This design was run with modified .lib files in place of the original ASAP7 PDK's. Gate delays, capacitances and power were changed (see the excerpt below), so these are not the results of the original ASAP7. The PDK's .lef, .gds and wire RC files are unchanged.

File: config.mk
export PLATFORM = asap7
export DESIGN_NAME = multicycle_ctrl
export DESIGN_NICKNAME = d
export VERILOG_FILES = /design/src/rtl/ctrl_pkg.sv /design/src/rtl/ctrl_outdec.sv /design/src/rtl/multicycle_ctrl.sv
export SDC_FILE = /design/constraint.sdc
export NUM_CORES = 1
export LEC_CHECK = 0
export BC_NLDM_LIB_FILES = /design/modified/asap7sc7p5t_AO_RVT_FF_nldm_211120.lib /design/modified/asap7sc7p5t_INVBUF_RVT_FF_nldm_220122.lib /design/modified/asap7sc7p5t_OA_RVT_FF_nldm_211120.lib /design/modified/asap7sc7p5t_SIMPLE_RVT_FF_nldm_211120.lib /design/modified/asap7sc7p5t_SEQ_RVT_FF_nldm_220123.lib
export BUFFER_PORTS_ARGS = -buffer_cell BUFx2_ASAP7_75t_R
export CORE_MARGIN = 1.2
export CORE_UTILIZATION = 54
export CORNER = BC
export CTS_CLUSTER_DIAMETER = 10
export DETAILED_ROUTE_END_ITERATION = 16
export PLACE_DENSITY_LB_ADDON = 0.1
export SYNTH_ARGS = -nofsm -noshare
export SYNTH_HDL_FRONTEND = slang
export SYNTH_SLANG_ARGS = --single-unit
File: constraint.sdc
# times in ps, capacitances in fF
create_clock -name clk -period 200 [get_ports clk]
set_input_delay 0 -clock clk [delete_from_list [all_inputs] [get_ports clk]]
set_output_delay 0 -clock clk [all_outputs]
set_load 2 [all_outputs]
File: src/rtl/ctrl_pkg.sv
// ctrl_pkg -- shared definitions for the multicycle controller.
//   state_t     : controller FSM states
//   OP_*        : instruction opcode field values
//   ALU_*       : alucontrol function codes
//   SRCB_*, PCSRC_*, REGDST_*, MTR_* : datapath mux select encodings
//   ctrl_out_t  : bundle of every controller output, produced by ctrl_outdec
package ctrl_pkg;

  typedef enum logic [3:0] {
    S_FETCH  = 4'd0,
    S_DECODE = 4'd1,
    S_REXEC  = 4'd2,
    S_ALUWB  = 4'd3,
    S_IEXEC  = 4'd4,
    S_IWB    = 4'd5,
    S_MEMADR = 4'd6,
    S_MEMRD  = 4'd7,
    S_MEMWB  = 4'd8,
    S_MEMWR  = 4'd9,
    S_BRANCH = 4'd10,
    S_JUMP   = 4'd11,
    S_JR     = 4'd12,
    S_JAL    = 4'd13,
    S_FAULT  = 4'd14
  } state_t;

  // Opcodes
  localparam logic [3:0] OP_ADD  = 4'b0000;
  localparam logic [3:0] OP_SUB  = 4'b0001;
  localparam logic [3:0] OP_AND  = 4'b0010;
  localparam logic [3:0] OP_OR   = 4'b0011;
  localparam logic [3:0] OP_R4   = 4'b0100;
  localparam logic [3:0] OP_JR   = 4'b0101;
  localparam logic [3:0] OP_R6   = 4'b0110;
  localparam logic [3:0] OP_R7   = 4'b0111;
  localparam logic [3:0] OP_SLT  = 4'b1000;
  localparam logic [3:0] OP_ADDI = 4'b1001;
  localparam logic [3:0] OP_SUBI = 4'b1010;
  localparam logic [3:0] OP_BEQ  = 4'b1011;
  localparam logic [3:0] OP_LW   = 4'b1100;
  localparam logic [3:0] OP_SW   = 4'b1101;
  localparam logic [3:0] OP_J    = 4'b1110;
  localparam logic [3:0] OP_JAL  = 4'b1111;

  // ALU function codes
  localparam logic [2:0] ALU_ADD = 3'b010;
  localparam logic [2:0] ALU_SUB = 3'b110;
  localparam logic [2:0] ALU_AND = 3'b000;
  localparam logic [2:0] ALU_OR  = 3'b001;
  localparam logic [2:0] ALU_SLT = 3'b111;

  // ALU B-operand select
  localparam logic [1:0] SRCB_REG = 2'b00;
  localparam logic [1:0] SRCB_TWO = 2'b01;
  localparam logic [1:0] SRCB_IMM = 2'b10;
  localparam logic [1:0] SRCB_OFF = 2'b11;

  // PC source select
  localparam logic [1:0] PCSRC_ALU    = 2'b00;
  localparam logic [1:0] PCSRC_ALUOUT = 2'b01;
  localparam logic [1:0] PCSRC_JUMP   = 2'b10;
  localparam logic [1:0] PCSRC_REG    = 2'b11;

  // Register destination select
  localparam logic [1:0] REGDST_RT   = 2'b00;
  localparam logic [1:0] REGDST_RD   = 2'b01;
  localparam logic [1:0] REGDST_LINK = 2'b10;

  // Register write-data select
  localparam logic [1:0] MTR_ALU = 2'b00;
  localparam logic [1:0] MTR_MEM = 2'b01;
  localparam logic [1:0] MTR_PC  = 2'b10;

  typedef struct packed {
    logic       pcwrite;
    logic       irwrite;
    logic       regwrite;
    logic       memwrite;
    logic       iord;
    logic       alusrca;
    logic [1:0] alusrcb;
    logic [1:0] pcsrc;
    logic [1:0] regdst;
    logic [1:0] memtoreg;
    logic [2:0] alucontrol;
    logic       instr_done;
    logic       fault;
  } ctrl_out_t;

  // States that wait on mem_ready and are guarded by the timeout counter.
  function automatic logic is_wait_state(input state_t s);
    return (s == S_FETCH) || (s == S_MEMRD) || (s == S_MEMWR);
  endfunction

  // ALU function for register-register instructions.
  function automatic logic [2:0] rexec_alu(input logic [3:0] op);
    case (op)
      OP_SUB:  return ALU_SUB;
      OP_AND:  return ALU_AND;
      OP_OR:   return ALU_OR;
      OP_SLT:  return ALU_SLT;
      default: return ALU_ADD;
    endcase
  endfunction

endpackage

File: src/rtl/ctrl_outdec.sv
// ctrl_outdec -- combinational output decoder for the multicycle controller.
// Ports:
//   i_state     : current FSM state
//   i_opcode    : instruction opcode (selects ALU function in execute states)
//   i_zero      : ALU zero flag (branch decision)
//   i_mem_ready : memory access completes this cycle
//   o_ctrl      : all controller outputs; anything a state does not drive is 0
module ctrl_outdec
  import ctrl_pkg::*;
(
  input  state_t      i_state,
  input  logic [3:0]  i_opcode,
  input  logic        i_zero,
  input  logic        i_mem_ready,
  output ctrl_out_t   o_ctrl
);

  always_comb begin
    o_ctrl = '0;
    case (i_state)
      S_FETCH: begin
        o_ctrl.alusrcb    = SRCB_TWO;
        o_ctrl.alucontrol = ALU_ADD;
        o_ctrl.pcsrc      = PCSRC_ALU;
        // Instruction and PC+2 are only captured once the fetch completes.
        o_ctrl.irwrite    = i_mem_ready;
        o_ctrl.pcwrite    = i_mem_ready;
      end
      S_DECODE: begin
        o_ctrl.alusrcb    = SRCB_OFF;
        o_ctrl.alucontrol = ALU_ADD;
      end
      S_REXEC: begin
        o_ctrl.alusrca    = 1'b1;
        o_ctrl.alusrcb    = SRCB_REG;
        o_ctrl.alucontrol = rexec_alu(i_opcode);
      end
      S_ALUWB: begin
        o_ctrl.regdst     = REGDST_RD;
        o_ctrl.memtoreg   = MTR_ALU;
        o_ctrl.regwrite   = 1'b1;
        o_ctrl.instr_done = 1'b1;
      end
      S_IEXEC: begin
        o_ctrl.alusrca    = 1'b1;
        o_ctrl.alusrcb    = SRCB_IMM;
        o_ctrl.alucontrol = (i_opcode == OP_SUBI) ? ALU_SUB : ALU_ADD;
      end
      S_IWB: begin
        o_ctrl.regdst     = REGDST_RT;
        o_ctrl.memtoreg   = MTR_ALU;
        o_ctrl.regwrite   = 1'b1;
        o_ctrl.instr_done = 1'b1;
      end
      S_MEMADR: begin
        o_ctrl.alusrca    = 1'b1;
        o_ctrl.alusrcb    = SRCB_IMM;
        o_ctrl.alucontrol = ALU_ADD;
      end
      S_MEMRD: begin
        o_ctrl.iord = 1'b1;
      end
      S_MEMWB: begin
        o_ctrl.regdst     = REGDST_RT;
        o_ctrl.memtoreg   = MTR_MEM;
        o_ctrl.regwrite   = 1'b1;
        o_ctrl.instr_done = 1'b1;
      end
      S_MEMWR: begin
        o_ctrl.iord       = 1'b1;
        o_ctrl.memwrite   = 1'b1;
        // The store retires in the cycle memory accepts it.
        o_ctrl.instr_done = i_mem_ready;
      end
      S_BRANCH: begin
        o_ctrl.alusrca    = 1'b1;
        o_ctrl.alusrcb    = SRCB_REG;
        o_ctrl.alucontrol = ALU_SUB;
        o_ctrl.pcsrc      = PCSRC_ALUOUT;
        o_ctrl.pcwrite    = i_zero;
        o_ctrl.instr_done = 1'b1;
      end
      S_JUMP: begin
        o_ctrl.pcsrc      = PCSRC_JUMP;
        o_ctrl.pcwrite    = 1'b1;
        o_ctrl.instr_done = 1'b1;
      end
      S_JR: begin
        o_ctrl.pcsrc      = PCSRC_REG;
        o_ctrl.pcwrite    = 1'b1;
        o_ctrl.instr_done = 1'b1;
      end
      S_JAL: begin
        o_ctrl.pcsrc      = PCSRC_JUMP;
        o_ctrl.pcwrite    = 1'b1;
        o_ctrl.regdst     = REGDST_LINK;
        o_ctrl.memtoreg   = MTR_PC;
        o_ctrl.regwrite   = 1'b1;
        o_ctrl.instr_done = 1'b1;
      end
      S_FAULT: begin
        o_ctrl.fault = 1'b1;
      end
      default: o_ctrl = '0;
    endcase
  end

endmodule

File: src/rtl/multicycle_ctrl.sv
// multicycle_ctrl -- multicycle processor control FSM with memory-wait timeout.
// Parameter:
//   WAIT_LIMIT : cycles a state may wait on mem_ready before entering FAULT
// Ports:
//   clk, reset          : rising-edge clock, asynchronous active-high reset
//   opcode, zero        : instruction opcode field, ALU zero flag
//   mem_ready           : memory completes the current access this cycle
//   pcwrite, irwrite, regwrite, memwrite, iord, alusrca : datapath strobes/selects
//   alusrcb, pcsrc, regdst, memtoreg : 2-bit mux selects
//   alucontrol          : ALU function
//   instr_done          : one-cycle pulse when an instruction retires
//   fault               : sticky memory-timeout flag, cleared only by reset
module multicycle_ctrl
  import ctrl_pkg::*;
#(
  parameter int WAIT_LIMIT = 15
) (
  input  logic       clk,
  input  logic       reset,
  input  logic [3:0] opcode,
  input  logic       zero,
  input  logic       mem_ready,
  output logic       pcwrite,
  output logic       irwrite,
  output logic       regwrite,
  output logic       memwrite,
  output logic       iord,
  output logic       alusrca,
  output logic [1:0] alusrcb,
  output logic [1:0] pcsrc,
  output logic [1:0] regdst,
  output logic [1:0] memtoreg,
  output logic [2:0] alucontrol,
  output logic       instr_done,
  output logic       fault
);

  localparam int CNT_W = (WAIT_LIMIT < 1) ? 1 : $clog2(WAIT_LIMIT + 1);
  localparam logic [CNT_W-1:0] CNT_MAX   = CNT_W'(WAIT_LIMIT);
  localparam logic [CNT_W-1:0] CNT_FINAL = CNT_W'(WAIT_LIMIT - 1);

  state_t           r_state;
  state_t           w_next;
  logic [CNT_W-1:0] r_cnt;
  logic             w_waiting;
  logic             w_timeout;
  ctrl_out_t        w_ctrl;

  // Timeout fires in the cycle the counter would reach WAIT_LIMIT;
  // mem_ready in that same cycle takes priority.
  assign w_waiting = is_wait_state(r_state);
  assign w_timeout = w_waiting && !mem_ready && (r_cnt == CNT_FINAL);

  always_ff @(posedge clk or posedge reset) begin
    if (reset) r_state <= S_FETCH;
    else       r_state <= w_next;
  end

  always_comb begin
    w_next = r_state;
    case (r_state)
      S_FETCH: begin
        if (mem_ready)      w_next = S_DECODE;
        else if (w_timeout) w_next = S_FAULT;
      end
      S_DECODE: begin
        case (opcode)
          OP_ADD, OP_SUB, OP_AND, OP_OR, OP_R4,
          OP_R6, OP_R7, OP_SLT:  w_next = S_REXEC;
          OP_ADDI, OP_SUBI:      w_next = S_IEXEC;
          OP_BEQ:                w_next = S_BRANCH;
          OP_LW, OP_SW:          w_next = S_MEMADR;
          OP_JR:                 w_next = S_JR;
          OP_J:                  w_next = S_JUMP;
          OP_JAL:                w_next = S_JAL;
          default:               w_next = S_FETCH;
        endcase
      end
      S_REXEC:  w_next = S_ALUWB;
      S_IEXEC:  w_next = S_IWB;
      S_MEMADR: w_next = (opcode == OP_SW) ? S_MEMWR : S_MEMRD;
      S_MEMRD: begin
        if (mem_ready)      w_next = S_MEMWB;
        else if (w_timeout) w_next = S_FAULT;
      end
      S_MEMWR: begin
        if (mem_ready)      w_next = S_FETCH;
        else if (w_timeout) w_next = S_FAULT;
      end
      S_ALUWB, S_IWB, S_MEMWB,
      S_BRANCH, S_JUMP, S_JR, S_JAL: w_next = S_FETCH;
      S_FAULT:  w_next = S_FAULT;
      default:  w_next = S_FETCH;
    endcase
  end

  // Wait counter: zero whenever a wait state is entered (or left),
  // counts cycles spent in a wait state without mem_ready.
  always_ff @(posedge clk or posedge reset) begin
    if (reset) begin
      r_cnt <= '0;
    end else if (w_waiting && (w_next == r_state)) begin
      if (!mem_ready && (r_cnt != CNT_MAX)) r_cnt <= r_cnt + 1'b1;
    end else begin
      r_cnt <= '0;
    end
  end

  ctrl_outdec u_outdec (
    .i_state     (r_state),
    .i_opcode    (opcode),
    .i_zero      (zero),
    .i_mem_ready (mem_ready),
    .o_ctrl      (w_ctrl)
  );

  // State sits at FETCH during reset, where pcwrite/irwrite follow
  // mem_ready; the write strobes are masked so nothing commits under reset.
  assign pcwrite    = w_ctrl.pcwrite    & ~reset;
  assign irwrite    = w_ctrl.irwrite    & ~reset;
  assign regwrite   = w_ctrl.regwrite   & ~reset;
  assign memwrite   = w_ctrl.memwrite   & ~reset;
  assign instr_done = w_ctrl.instr_done & ~reset;
  assign iord       = w_ctrl.iord;
  assign alusrca    = w_ctrl.alusrca;
  assign alusrcb    = w_ctrl.alusrcb;
  assign pcsrc      = w_ctrl.pcsrc;
  assign regdst     = w_ctrl.regdst;
  assign memtoreg   = w_ctrl.memtoreg;
  assign alucontrol = w_ctrl.alucontrol;
  assign fault      = w_ctrl.fault;

endmodule

File: asap7_excerpts/config.mk
# Some lines of asap7/config.mk
# The design's config.mk overrides what is set with ?=.
export DONT_USE_CELLS          = *x1p*_ASAP7* *xp*_ASAP7*
export DONT_USE_CELLS          += SDF* ICG*
export IO_PLACER_H             ?= M4
export IO_PLACER_V             ?= M5
export MIN_ROUTING_LAYER       ?= M2
export MIN_CLK_ROUTING_LAYER   ?= M4
export MAX_ROUTING_LAYER       ?= M7
File: asap7_excerpts/tech.lef
# Some lines of asap7/lef/asap7_tech_1x_201209.lef
LAYER M2
  TYPE ROUTING ;
  DIRECTION HORIZONTAL ;
  WIDTH 0.018 ;
  PITCH 0.045 0.036 ;
END M2
LAYER M3
  TYPE ROUTING ;
  DIRECTION VERTICAL ;
  PITCH 0.036 ;
  WIDTH 0.018 ;
END M3
LAYER M4
  TYPE ROUTING ;
  DIRECTION HORIZONTAL ;
  PITCH 0.048 ;
  WIDTH 0.024 ;
END M4
LAYER M5
  TYPE ROUTING ;
  DIRECTION VERTICAL ;
  PITCH 0.048 ;
  WIDTH 0.024 ;
END M5
LAYER M6
  TYPE ROUTING ;
  DIRECTION HORIZONTAL ;
  PITCH 0.064 ;
  WIDTH 0.032 ;
END M6
LAYER M7
  TYPE ROUTING ;
  DIRECTION VERTICAL ;
  PITCH 0.064 ;
  WIDTH 0.032 ;
  TYPE ROUTING ;
  DIRECTION VERTICAL ;
END M7
# Some lines of asap7/lef/asap7sc7p5t_28_R_1x_220121a.lef
SITE asap7sc7p5t
  CLASS CORE ;
  SIZE 0.054 BY 0.270 ;
END asap7sc7p5t
File: asap7_excerpts/setRC.tcl
# Some lines of asap7/setRC.tcl
# kohm/um and fF/um, for estimates until the routed wires are extracted.
set_layer_rc -layer M2 -resistance 4.62311E-02 -capacitance 1.84542E-01
set_layer_rc -layer M3 -resistance 3.63251E-02 -capacitance 1.53955E-01
set_layer_rc -layer M4 -resistance 2.03083E-02 -capacitance 1.89434E-01
set_layer_rc -layer M5 -resistance 1.93005E-02 -capacitance 1.71593E-01
set_layer_rc -layer M6 -resistance 1.18619E-02 -capacitance 1.76146E-01
set_layer_rc -layer M7 -resistance 1.25311E-02 -capacitance 1.47030E-01
set_wire_rc -signal -resistance 3.23151E-02 -capacitance 1.73323E-01
set_wire_rc -clock -resistance 5.13971E-02 -capacitance 1.44549E-01
File: asap7_excerpts/modified/cells.lib
/* modified .lib: these are not the original PDK's values */
/* Excerpt of the modified library that the flow read. Cells: for some kinds of gate, the type with
   the most total area after synthesis. It also covers part of the worst setup path after layout.
   Some of that path's arcs have their delay table, with only the index points near the path's slews
   and loads. The other tables are samples, cut to their first index points. All files have the
   units and conditions of the first. Other cells, attributes and tables are omitted. */
/* /design/modified/asap7sc7p5t_AO_RVT_FF_nldm_211120.lib (modified) */
library (asap7sc7p5t_AO_RVT_FF_nldm_211120) {
  delay_model : table_lookup;
  capacitive_load_unit (1,ff);
  leakage_power_unit : "1pW";
  time_unit : "1ps";
  voltage_unit : "1V";
  input_threshold_pct_fall : 50;
  input_threshold_pct_rise : 50;
  nom_voltage : 0.77;
  output_threshold_pct_fall : 50;
  output_threshold_pct_rise : 50;
  slew_lower_threshold_pct_fall : 10;
  slew_lower_threshold_pct_rise : 10;
  slew_upper_threshold_pct_fall : 90;
  slew_upper_threshold_pct_rise : 90;
  lu_table_template (delay_template_7x7_x1) {
    variable_1 : input_net_transition;
    variable_2 : total_output_net_capacitance;
  }
  cell (AO21x1_ASAP7_75t_R) {
    area : 0.08748;
    leakage_power () {
      value : 82.0151;
    }
    pin (Y) {
      direction : output;
      function : "(A1 * A2) + (B)";
      max_capacitance : 46.08;
      timing () {
        related_pin : "A2";
        timing_sense : positive_unate;
        timing_type : combinational;
        cell_fall (delay_template_7x7_x1) {
          index_1 ("5, 10, 20");
          index_2 ("0.72, 1.44");
          values ( \
            "12.4389, 14.4358", \
            "13.7032, 15.6925", \
            "16.0916, 18.1088" \
          );
        }
      }
    }
    pin (A1) {
      direction : input;
      capacitance : 0.905212;
      rise_capacitance : 0.905212;
      fall_capacitance : 0.892932;
    }
    pin (A2) {
      direction : input;
      capacitance : 0.925893;
      rise_capacitance : 0.925893;
      fall_capacitance : 0.925641;
    }
    pin (B) {
      direction : input;
      capacitance : 0.926316;
      rise_capacitance : 0.915154;
      fall_capacitance : 0.926316;
    }
  }
}
/* /design/modified/asap7sc7p5t_INVBUF_RVT_FF_nldm_220122.lib (modified) */
library (asap7sc7p5t_INVBUF_RVT_FF_nldm_211120) {
  lu_table_template (delay_template_7x7_x1) {
    variable_1 : input_net_transition;
    variable_2 : total_output_net_capacitance;
  }
  cell (BUFx2_ASAP7_75t_R) {
    area : 0.0729;
    leakage_power () {
      value : 62.6246;
    }
    pin (Y) {
      direction : output;
      function : "A";
      max_capacitance : 92.16;
      timing () {
        related_pin : "A";
        timing_sense : positive_unate;
        timing_type : combinational;
        cell_fall (delay_template_7x7_x1) {
          index_1 ("5, 10, 20");
          index_2 ("1.44, 2.88, 5.76");
          values ( \
            "10.3142, 12.0162, 14.9542", \
            "11.5754, 13.2787, 16.1941", \
            "13.9821, 15.6921, 18.6096" \
          );
        }
      }
    }
    pin (A) {
      direction : input;
      capacitance : 0.669369;
      rise_capacitance : 0.669369;
      fall_capacitance : 0.668979;
    }
  }
  cell (INVx1_ASAP7_75t_R) {
    area : 0.04374;
    leakage_power () {
      value : 18.9174;
    }
    pin (Y) {
      direction : output;
      function : "!A";
      max_capacitance : 46.08;
      timing () {
        related_pin : "A";
        timing_sense : negative_unate;
        timing_type : combinational;
        cell_rise (delay_template_7x7_x1) {
          index_1 ("5, 10");
          index_2 ("0.72, 1.44");
          values ( \
            "3.60364, 4.97388", \
            "4.62915, 6.14069" \
          );
        }
      }
    }
    pin (A) {
      direction : input;
      capacitance : 0.799948;
      rise_capacitance : 0.799903;
      fall_capacitance : 0.799948;
    }
  }
}
/* /design/modified/asap7sc7p5t_OA_RVT_FF_nldm_211120.lib (modified) */
library (asap7sc7p5t_OA_RVT_FF_nldm_211120) {
  lu_table_template (delay_template_7x7_x1) {
    variable_1 : input_net_transition;
    variable_2 : total_output_net_capacitance;
  }
  power_lut_template (power_template_7x7_x1) {
    variable_1 : input_transition_time;
    variable_2 : total_output_net_capacitance;
  }
  cell (OA21x2_ASAP7_75t_R) {
    area : 0.10206;
    leakage_power () {
      value : 78.1394;
    }
    pin (Y) {
      direction : output;
      function : "(A1 * B) + (A2 * B)";
      max_capacitance : 92.16;
      timing () {
        related_pin : "A1";
        timing_sense : positive_unate;
        timing_type : combinational;
        cell_rise (delay_template_7x7_x1) {
          index_1 ("5, 10");
          index_2 ("1.44, 2.88");
          values ( \
            "10.2571, 11.9166", \
            "11.2155, 12.8755" \
          );
        }
      }
      internal_power () {
        related_pin : "B";
        when : "(!A1 * A2)";
        rise_power (power_template_7x7_x1) {
          index_1 ("5, 10");
          index_2 ("1.44, 2.88, 5.76");
          values ( \
            "0.150348, 0.157306, 0.165059", \
            "0.146263, 0.152759, 0.160924" \
          );
        }
      }
    }
    pin (A1) {
      direction : input;
      capacitance : 0.785313;
      rise_capacitance : 0.774852;
      fall_capacitance : 0.785313;
    }
    pin (A2) {
      direction : input;
      capacitance : 0.823582;
      rise_capacitance : 0.823582;
      fall_capacitance : 0.823495;
    }
    pin (B) {
      direction : input;
      capacitance : 0.808128;
      rise_capacitance : 0.808128;
      fall_capacitance : 0.79915;
    }
  }
}
/* /design/modified/asap7sc7p5t_SIMPLE_RVT_FF_nldm_211120.lib (modified) */
library (asap7sc7p5t_SIMPLE_RVT_FF_nldm_250407) {
  lu_table_template (delay_template_7x7) {
    variable_1 : input_net_transition;
    variable_2 : total_output_net_capacitance;
  }
  power_lut_template (power_template_7x7) {
    variable_1 : input_transition_time;
    variable_2 : total_output_net_capacitance;
  }
  cell (AND2x2_ASAP7_75t_R) {
    area : 0.08748;
    pin (Y) {
      direction : output;
      function : "(A * B)";
      max_capacitance : 92.16;
      timing () {
        related_pin : "B";
        timing_sense : positive_unate;
        timing_type : combinational;
        cell_fall (delay_template_7x7) {
          index_1 ("5, 10");
          index_2 ("1.44, 2.88");
          values ( \
            "10.3078, 11.9677", \
            "11.5229, 13.183" \
          );
        }
      }
    }
    pin (A) {
      direction : input;
      capacitance : 0.588148;
      rise_capacitance : 0.588148;
      fall_capacitance : 0.576405;
    }
    pin (B) {
      direction : input;
      capacitance : 0.600091;
      rise_capacitance : 0.599185;
      fall_capacitance : 0.600091;
    }
  }
  cell (AND3x1_ASAP7_75t_R) {
    area : 0.08748;
    cell_leakage_power : 56.7444;
    leakage_power () {
      value : 56.7444;
    }
    pin (Y) {
      direction : output;
      function : "(A * B * C)";
      max_capacitance : 46.08;
      internal_power () {
        related_pin : "C";
        rise_power (power_template_7x7) {
          index_1 ("5, 10, 20");
          index_2 ("0.72, 1.44, 2.88");
          values ( \
            "0.267973, 0.27525, 0.284031", \
            "0.260071, 0.267269, 0.276078", \
            "0.25274, 0.257449, 0.265296" \
          );
        }
      }
    }
    pin (A) {
      direction : input;
      capacitance : 0.679455;
      rise_capacitance : 0.678519;
      fall_capacitance : 0.679455;
    }
    pin (B) {
      direction : input;
      capacitance : 0.636945;
      rise_capacitance : 0.636945;
      fall_capacitance : 0.625327;
    }
    pin (C) {
      direction : input;
      capacitance : 0.671234;
      rise_capacitance : 0.671234;
      fall_capacitance : 0.658817;
    }
  }
  cell (NAND2x1_ASAP7_75t_R) {
    area : 0.08748;
    cell_leakage_power : 51.116;
    leakage_power () {
      value : 51.116;
    }
    pin (Y) {
      direction : output;
      function : "(!A) + (!B)";
      max_capacitance : 46.08;
      timing () {
        related_pin : "A";
        timing_sense : negative_unate;
        timing_type : combinational;
        cell_rise (delay_template_7x7) {
          index_1 ("5, 10");
          index_2 ("0.72, 1.44");
          values ( \
            "8.37534, 10.5378", \
            "10.1455, 12.3209" \
          );
        }
      }
    }
    pin (A) {
      direction : input;
      capacitance : 1.52136;
      rise_capacitance : 1.52136;
      fall_capacitance : 1.47389;
    }
    pin (B) {
      direction : input;
      capacitance : 1.52358;
      rise_capacitance : 1.52131;
      fall_capacitance : 1.52358;
    }
  }
  cell (NOR2x1_ASAP7_75t_R) {
    area : 0.08748;
    cell_leakage_power : 29.8174;
    leakage_power () {
      value : 29.8174;
    }
    pin (Y) {
      direction : output;
      function : "(!A * !B)";
      max_capacitance : 46.08;
      timing () {
        related_pin : "B";
        timing_sense : negative_unate;
        timing_type : combinational;
        cell_fall (delay_template_7x7) {
          index_1 ("20, 40, 80");
          index_2 ("0.72, 1.44, 2.88");
          values ( \
            "9.2508, 11.9978, 16.3908", \
            "11.672, 15.2427, 21.0078", \
            "14.875, 19.5729, 27.1515" \
          );
        }
      }
    }
    pin (A) {
      direction : input;
      capacitance : 1.11123;
      rise_capacitance : 1.07381;
      fall_capacitance : 1.11123;
    }
    pin (B) {
      direction : input;
      capacitance : 1.12627;
      rise_capacitance : 1.12627;
      fall_capacitance : 1.12427;
    }
  }
  cell (OR3x1_ASAP7_75t_R) {
    area : 0.08748;
    cell_leakage_power : 65.526;
    leakage_power () {
      value : 65.526;
    }
    pin (Y) {
      direction : output;
      function : "(A) + (B) + (C)";
      max_capacitance : 46.08;
      timing () {
        related_pin : "A";
        timing_sense : positive_unate;
        timing_type : combinational;
        cell_rise (delay_template_7x7) {
          index_1 ("5, 10");
          index_2 ("0.72, 1.44, 2.88");
          values ( \
            "7.28944, 8.80825, 11.655", \
            "8.31631, 9.83704, 12.6893" \
          );
        }
      }
    }
    pin (A) {
      direction : input;
      capacitance : 0.993616;
      rise_capacitance : 0.993616;
      fall_capacitance : 0.99175;
    }
    pin (B) {
      direction : input;
      capacitance : 0.932044;
      rise_capacitance : 0.914219;
      fall_capacitance : 0.932044;
    }
    pin (C) {
      direction : input;
      capacitance : 0.982327;
      rise_capacitance : 0.962408;
      fall_capacitance : 0.982327;
    }
  }
  cell (TIEHIx1_ASAP7_75t_R) {
    area : 0.04374;
    cell_leakage_power : 0.89944;
    leakage_power () {
      value : 0.89944;
    }
    pin (H) {
      direction : output;
      function : "1";
    }
  }
  cell (XOR2x2_ASAP7_75t_R) {
    area : 0.16038;
    cell_leakage_power : 93.0548;
    leakage_power () {
      value : 93.0548;
    }
    pin (Y) {
      direction : output;
      function : "(A * !B) + (!A * B)";
      max_capacitance : 92.16;
      timing () {
        related_pin : "A";
        timing_sense : non_unate;
        timing_type : combinational;
        cell_rise (delay_template_7x7) {
          index_1 ("5, 10");
          index_2 ("1.44, 2.88");
          values ( \
            "19.9503, 22.183", \
            "21.2175, 23.4539" \
          );
        }
      }
    }
    pin (A) {
      direction : input;
      capacitance : 1.32445;
      rise_capacitance : 1.2219;
      fall_capacitance : 1.32445;
    }
    pin (B) {
      direction : input;
      capacitance : 1.43871;
      rise_capacitance : 1.43871;
      fall_capacitance : 1.43002;
    }
  }
}
/* /design/modified/asap7sc7p5t_SEQ_RVT_FF_nldm_220123.lib (modified) */
library (asap7sc7p5t_SEQ_RVT_FF_nldm_220123) {
  lu_table_template (delay_template_7x7) {
    variable_1 : input_net_transition;
    variable_2 : total_output_net_capacitance;
  }
  power_lut_template (passive_power_template_7x1) {
    variable_1 : input_transition_time;
  }
  cell (DFFASRHQNx1_ASAP7_75t_R) {
    area : 0.37908;
    leakage_power () {
      value : 118.216;
    }
    pin (QN) {
      direction : output;
      function : "IQN";
      max_capacitance : 46.08;
      timing () {
        related_pin : "CLK";
        timing_sense : non_unate;
        timing_type : rising_edge;
        cell_rise (delay_template_7x7) {
          index_1 ("5, 10, 20");
          index_2 ("5.76, 11.52");
          values ( \
            "59.3424, 76.7932", \
            "60.96, 78.45", \
            "63.8333, 81.3167" \
          );
        }
      }
    }
    pin (CLK) {
      direction : input;
      capacitance : 0.543404;
      rise_capacitance : 0.543404;
      fall_capacitance : 0.543195;
      internal_power () {
        when : "(!D * !RESETN * !SETN * !QN)";
        rise_power (passive_power_template_7x1) {
          index_1 ("5, 10");
          values ( \
            "0.28767, 0.283508" \
          );
        }
      }
    }
    pin (D) {
      direction : input;
      capacitance : 0.673303;
      rise_capacitance : 0.673303;
      fall_capacitance : 0.670152;
    }
    pin (RESETN) {
      direction : input;
      capacitance : 0.867142;
      rise_capacitance : 0.867142;
      fall_capacitance : 0.864327;
    }
    pin (SETN) {
      direction : input;
      capacitance : 1.25762;
      rise_capacitance : 1.25508;
      fall_capacitance : 1.25762;
    }
    ff (IQN,IQNN) {
      clear : "!SETN";
      clocked_on : "CLK";
      next_state : "!D";
      preset : "!RESETN";
    }
  }
}
Results with the modified .lib:
# After elaboration in Yosys (flattened, before gate mapping)
# Memories as Yosys holds them, arrays and structs flattened.
# Index checks and enable logic that the tools add are counted.
[word_totals] reg_bits=8 latchBits=0 ramBits=0 rom_bits=64 inputBits=8 wordCells=72 n_memories=1
[classes] add_sub_neg=1 n_mul=0 div_mod_pow=0 n_lt_le_gt_ge=0 n_eq_ne=24 shifts=0 n_mux=22 bitwise_logic=6 n_reduce_logical=16
[mem_list] name="(name not given)" words=16 word_bits=4 rd=1 rd_ports_with_merged_regs=0 write_ports=0 line="multicycle_ctrl.sv:67" rtl="case (opcode)"
[op_table] op="$eq 4x4->1 const B" n=11
[op_table] op="$pmux 4 s8" n=1
[op_table] op="$mux 4" n=7
[op_table] op="$pmux 3 s4" n=2
[op_table] op="$eq 4x2->1 const B" n=4
[op_table] op="$eq 4x3->1 const B" n=4
[op_table] op="$pmux 2 s3" n=2
[op_table] op="$pmux 4 s3" n=1
[op_table] op="$eq 4x1->1 const B" n=2
[op_table] op="$reduce_or 4->1" n=2
[op_table] op="$reduce_or 7->1" n=1
[op_table] op="$mux 1" n=6
[op_table] op="$reduce_or 2->1" n=3
[op_table] op="$reduce_or 3->1" n=2
[op_table] op="$and 1x1->1" n=5
[op_table] op="$add 4x1->4 const B" n=1
[op_table] op="$eq 4x4->1" n=1
[op_table] op="$logic_and 1x1->1" n=4
[op_table] op="$logic_not 4->1" n=1
[op_table] op="$ne 4x4->1 const B" n=1
[op_table] op="$mux 3" n=1
[op_table] op="$pmux 1 s3" n=1
[op_table] op="$logic_or 1x1->1" n=2
[op_table] op="$ne 2x1->1 const B" n=1
[op_table] op="3 further kinds" n=3

# Longest topological paths before layout
[logic_depth] depth_word=11 depth_mapped=6 depth_no_buf=5

# By module
# Synthesis repeated with hierarchy kept, for this count alone.
[hier_totals] cells_unflattened=157 hier_area_um2=17.204
[by_module_without_submodules] mod="multicycle_ctrl" n_inst=1 cells_each=98 area_per_inst_um2=11.722
[by_module_without_submodules] mod="ctrl_outdec" n_inst=1 cells_each=59 area_per_inst_um2=5.482

# Worst setup path before layout
# OpenSTA, ideal clock, no wires.
[synth_path] kind="flip-flop to flip-flop" start="reg r_state[3]" end="reg r_state[0]" setup_time_ps=15.7 arrival_time_ps=137.0 slack_ps=47.3 stages_incl_launch_ff=6 path_buffers=1 cell_sequence="DFFASRHQNx1 -> BUFx2 -> AND4x1 -> AND4x1 -> NOR2x1 -> OAI21x1"
[synth_via] elab_chain_cells=8 word_cells_on_any_way=17 cone_classes="eq/ne (7); mux (5); reduce/logical (5)"
[synth_rtl] element="start, declared" line="multicycle_ctrl.sv:42" rtl="state_t r_state;"
[synth_rtl] element="start signal, assigned" line="multicycle_ctrl.sv:56" rtl="else r_state <= w_next;"
[synth_rtl] element="$eq 4x3->1 / $logic_not 4->1 (equally long branches)" line="ctrl_pkg.sv:92, multicycle_ctrl.sv:61"
[synth_rtl] element="$logic_or 1x1->1 (2 in series)" line="ctrl_pkg.sv:92" rtl="return (s == S_FETCH) || (s == S_MEMRD) || (s == S_MEMWR);"
[synth_rtl] element="$logic_and 1x1->1 (2 in series)" line="multicycle_ctrl.sv:52" rtl="assign w_timeout = w_waiting && !mem_ready && (r_cnt == CNT_FINAL);"
[synth_rtl] element="$mux 4" line="multicycle_ctrl.sv:64, multicycle_ctrl.sv:84, multicycle_ctrl.sv:88"
[synth_rtl] element="$mux 4 (on tied branches)" line="multicycle_ctrl.sv:87, multicycle_ctrl.sv:63, multicycle_ctrl.sv:83"
[synth_rtl] element="$pmux 4 s8 *" line="multicycle_ctrl.sv:61" rtl="case (r_state)"
[synth_rtl] element="via w_next[0]" line="multicycle_ctrl.sv:43" rtl="state_t w_next;"
# The timed path passes the listed nets; every way through them passes the cells marked *.
# A chain may end at the register's enable or synchronous reset.

# Worst setup path in the final report
[layout_path] start="reg r_state[0]" end="out regwrite"
[layout_via] elab_chain_cells=4 word_cells_on_any_way=7 cone_classes="eq/ne (4); mux (1); bitwise (1); reduce/logical (1)"
[layout_rtl] element="$eq 4x2->1 (tied with other cells)" line="ctrl_outdec.sv:20" rtl="case (i_state)"
[layout_rtl] element="$reduce_or 4->1 (no source line) *"
[layout_rtl] element="$mux 1 *" line="ctrl_outdec.sv:20"
[layout_rtl] element="$and 1x1->1 *" line="multicycle_ctrl.sv:121" rtl="assign regwrite = w_ctrl.regwrite & ~reset;"
[layout_rtl] element="end, declared" line="multicycle_ctrl.sv:25" rtl="output logic regwrite,"
# Every way passes the cells marked *; elsewhere a longest branch is shown, timed or not.

# The excerpt's cells in the synthesized netlist
[synth_cells_by_type] lib_cell="DFFASRHQNx1" n=8 area_um2=3.033
[synth_cells_by_type] lib_cell="AND3x1" n=17 area_um2=1.487
[synth_cells_by_type] lib_cell="AND2x2" n=11 area_um2=0.962
[synth_cells_by_type] lib_cell="OA21x2" n=9 area_um2=0.919
[synth_cells_by_type] lib_cell="AO21x1" n=10 area_um2=0.875
[synth_cells_by_type] lib_cell="OR3x1" n=9 area_um2=0.787
[synth_cells_by_type] lib_cell="INVx1" n=14 area_um2=0.612
[synth_cells_by_type] lib_cell="NOR2x1" n=7 area_um2=0.612
[synth_cells_by_type] lib_cell="BUFx2" n=7 area_um2=0.510
[synth_cells_by_type] lib_cell="NAND2x1" n=5 area_um2=0.437
[synth_cells_by_type] lib_cell="XOR2x2" n=2 area_um2=0.321
[synth_cells_by_type] lib_cell="TIEHIx1" n=1 area_um2=0.044
[synth_cells_by_type] lib_cell="types not in the excerpt (15)" n=34 area_um2=3.995
[synth_cells_by_type] lib_cell="all cells" n=134 area_um2=14.595

# Cell delays on the worst setup path of the routed design
# With extracted wires. A load is pins plus wire; the timer also models wire resistance, so a delay can differ from the table's value at that load.
[layout_launch] kind="flip-flop to output port" launch_clk_at_ps=21.2
[layout_arcs] lib_cell="DFFASRHQNx1" pins="CLK->QN" edges="rise->rise" input_wire_delay_ps=0.0 in_slew_ps=8.8 load_fF=7.90 arc_delay_ps=66.9
[layout_arcs] lib_cell="BUFx3" pins="A->Y" edges="rise->rise" input_wire_delay_ps=0.3 in_slew_ps=61.1 load_fF=13.77 arc_delay_ps=25.2
[layout_arcs] lib_cell="NOR2x1" pins="B->Y" edges="rise->fall" input_wire_delay_ps=0.8 in_slew_ps=25.9 load_fF=2.62 arc_delay_ps=16.8
[layout_arcs] lib_cell="AO21x1" pins="B->Y" edges="fall->fall" input_wire_delay_ps=0.2 in_slew_ps=23.5 load_fF=1.02 arc_delay_ps=18.1
[layout_arcs] lib_cell="AO21x1" pins="A2->Y" edges="fall->fall" input_wire_delay_ps=0.1 in_slew_ps=8.2 load_fF=0.71 arc_delay_ps=13.2
[layout_arcs] lib_cell="AND2x2" pins="B->Y" edges="fall->fall" input_wire_delay_ps=0.1 in_slew_ps=6.9 load_fF=0.72 arc_delay_ps=9.9
[layout_arcs] lib_cell="BUFx2" pins="A->Y" edges="fall->fall" input_wire_delay_ps=0.1 in_slew_ps=5.0 load_fF=2.18 arc_delay_ps=11.1
[layout_capture] arrival_time_ps=184.0 required_time_ps=200.0 slack_ps=16.0

Results with the modified .lib:
==> metrics.txt <==
status=completed; DR DRC count=0; f_max=about 5.4 GHz; register area share after synthesis=around a fifth; gr usage total=about 7%; worst reg2reg setup slack=33 ps; R2R Path Start=r_state[0]; minimum clock period=roughly 180 ps; die area=~58 um2; final WL=324 um; 1st-iter DRT viols=between 70 and 80; Antenna Violating Nets Remaining=0; Layout fillers=between 150 and 200; total stage count of the critical path=6; Clock Latency Late Sink=approximately 21 ps; Worst Setup SP=r_state[0]; Max Root-Sink Buffers=2; Post-DP Area=between 15 and 20 um2; RSZ-0062 raised after global routing=false; fin. max-slew vios=0; clk slew on worst S/H paths=9 ps; Post-Layout Inst Area=17.8 um2; hold slack=approximately 2.7 ps; final net count=between 150 and 200; Port Buffer Count=26; Period Utilization, post-route=slightly above 90%; CP cell instances=BUFx3 > NOR2x1 > AO21x1 > AO21x1 > AND2x2 > BUFx2; Cell variety after synth=27; CP max-delay cell=DFFASRHQNx1; Setup crit end kind=output pin; vias in the first global route=1,239; most common cell after layout, fill and taps aside=BUFx2; Max VDD drop=14.5 mV; first-pass GRT wire length=roughly 550 um; DPL Wire Length=263 um; total number of vias=1,338; final setup vio count=0; setup TNS=0 ps; flop and latch count out of synthesis=8; drt wl/cell=~1.6 um; CTS tree=done; Top delay family on crit path=flip-flops; initial core utilization=58.5%; core area=between 20 and 25 um2; CP endpoint=regwrite; # diodes=0; R2R Path End=r_cnt[1]; Clock Skew=1.02 ps; Root Buffer=BUFx2; CP Max Fanout=15; die height=~7.6 um; Mapped Area=approximately 15 um2; # IOs=27; Die W=between 7 and 8 um; Synth warnings=1; DR pass1 iterations=2; GRT Residual Overflow=0; Critical Path AT=roughly 180 ps; Final Total Pwr=541 uW; Least-Margin Pin Slew=a little over 60 ps; largest net degree at the start of global routing=19; clk sinks=8; TritonCTS buffer count=3; Hold Crit Class=primary input to asynchronous set/reset pin; startpoint types=register; WP buf/inv=2; Slew headroom=between 80% and 90%; H-Tree Depth=1; fin util=71.4%; syn avg cell area=~0.11 um2; Max-Cap Viols=0; worst endpoint required time=approximately 200 ps; Worst path max stage delay=roughly 67 ps; Final Hold Vio Count=0; Pwr Density=30,400 nW/um2; post-CTS setup buffers=0; Row Count=18; GP Congestion=0.477; most frequent cell on the critical path=AO21x1; leading cell types in the layout, fill and taps excluded=32 x BUFx2, 17 x AND3x1, 14 x INVx1; Mapped Cells=approximately 130; Vias/cell=between 6 and 7; leak pwr=around 8 nW; ratio of cells with drive above 1 in the final layout=a little over two fifths; Reg2Reg Depth=5; Worst Path Class, Setup=register to output pin; Area growth syn-to-layout=22.0%
[state kept, by name (all words and copies together) (netlist names)]
name	flops
r_cnt	4
r_state	4
[cell usage after synthesis]
master,n,area share (%)
OR2x2,1,0.60
AND3x1,17,10
INVx2,2,0.80
AND5x1,1,0.80
INVx1,14,4.2
BUFx6f,1,1.0
XOR2x2,2,2.2
OR4x1,4,2.8
OR3x1,9,5.4
AOI21x1,1,0.80
OAI21x1,1,0.80
DFFASRHQNx1,8,21
AOI211x1,5,6.0
NAND2x1,5,3.0
OA21x2,9,6.3
AND4x1,5,3.5
AO32x1,1,0.80
OR3x2,1,0.70
BUFx3,2,1.2
NOR2x1,7,4.2
AO221x1,1,1.0
NOR2x2,1,1.0
BUFx2,7,3.5
TIEHIx1,1,0.30
AND2x2,11,6.6
AO21x1,10,6.0
OA211x2,7,5.6
[metrics by stage]
stage / cells / setup slack, ps
finish: 203 / 16.0
global route: 203 / 12.2
CTS: 203 / 16.9
detailed placement: 197 / 34.8
global placement: 197 / 39.2
floorplan: 141 / 47.3
[how the worst min path moves through the flow]
| stage | cells after the start | from | to | slack [ps] |
|---|---|---|---|---|
| after floorplan | 1 | reset | r_cnt[0] | -4 |
| after global placement | 2 | reset | r_state[0] | 6 |
| after detailed placement | 2 | reset | r_state[2] | 6 |
| after CTS | 4 | opcode[2] | r_state[0] | 3 |
| after global routing | 4 | opcode[2] | r_state[0] | 4 |
| final | 4 | reset | r_state[2] | 3 |
[repair_timing]
action	4_1_cts	5_1_grt
endpoints found under the setup margin	0	0
gates resized for setup	0	0
hold endpoints to repair	9	0
hold buffers	3	0
[worst register-to-register path, stage delays in order (launching register included)]
cell         delay [ps]
DFFASRHQNx1          67
AND2x2               23
NOR2x1                9
OA21x2               14
OR3x2                26
AOI211x1             13
[cells by family after synthesis]
family,Yosys count,share of synthesized area [%]
XOR/XNOR,2,2.20
AND/OR/NAND/NOR,62,38.8
flip-flops,8,20.8
buffers and inverters,26,10.7
AO/OA/AOI/OAI,35,27.3
other,1,0.300
[layer usage]
metal,wire [um],track usage (%)
M3,166,14.6
M2,122,15.9
M7,0,0
M4,30,2.28
M6,0,0
M5,5,1.09
[area by class of cell]
cell class / instances / area (um2) / area share (%)
Tie cell: 8 / 0.350 / 1.97
Timing Repair Buffer: 33 / 2.46 / 13.8
Inverter: 16 / 0.729 / 4.09
Clock buffer: 3 / 0.219 / 1.23
Multi-Input combinational cell: 99 / 9.96 / 55.9
Tap cell: 36 / 1.05 / 5.90
Sequential cell: 8 / 3.03 / 17.0
[report_power, final]
part           internal (mW)  switching [mW]
clock network         0.0222          0.0209
registers             0.0575          0.0227
logic                  0.159           0.259
total                  0.239           0.303
Power figures use the tool's default switching activity.
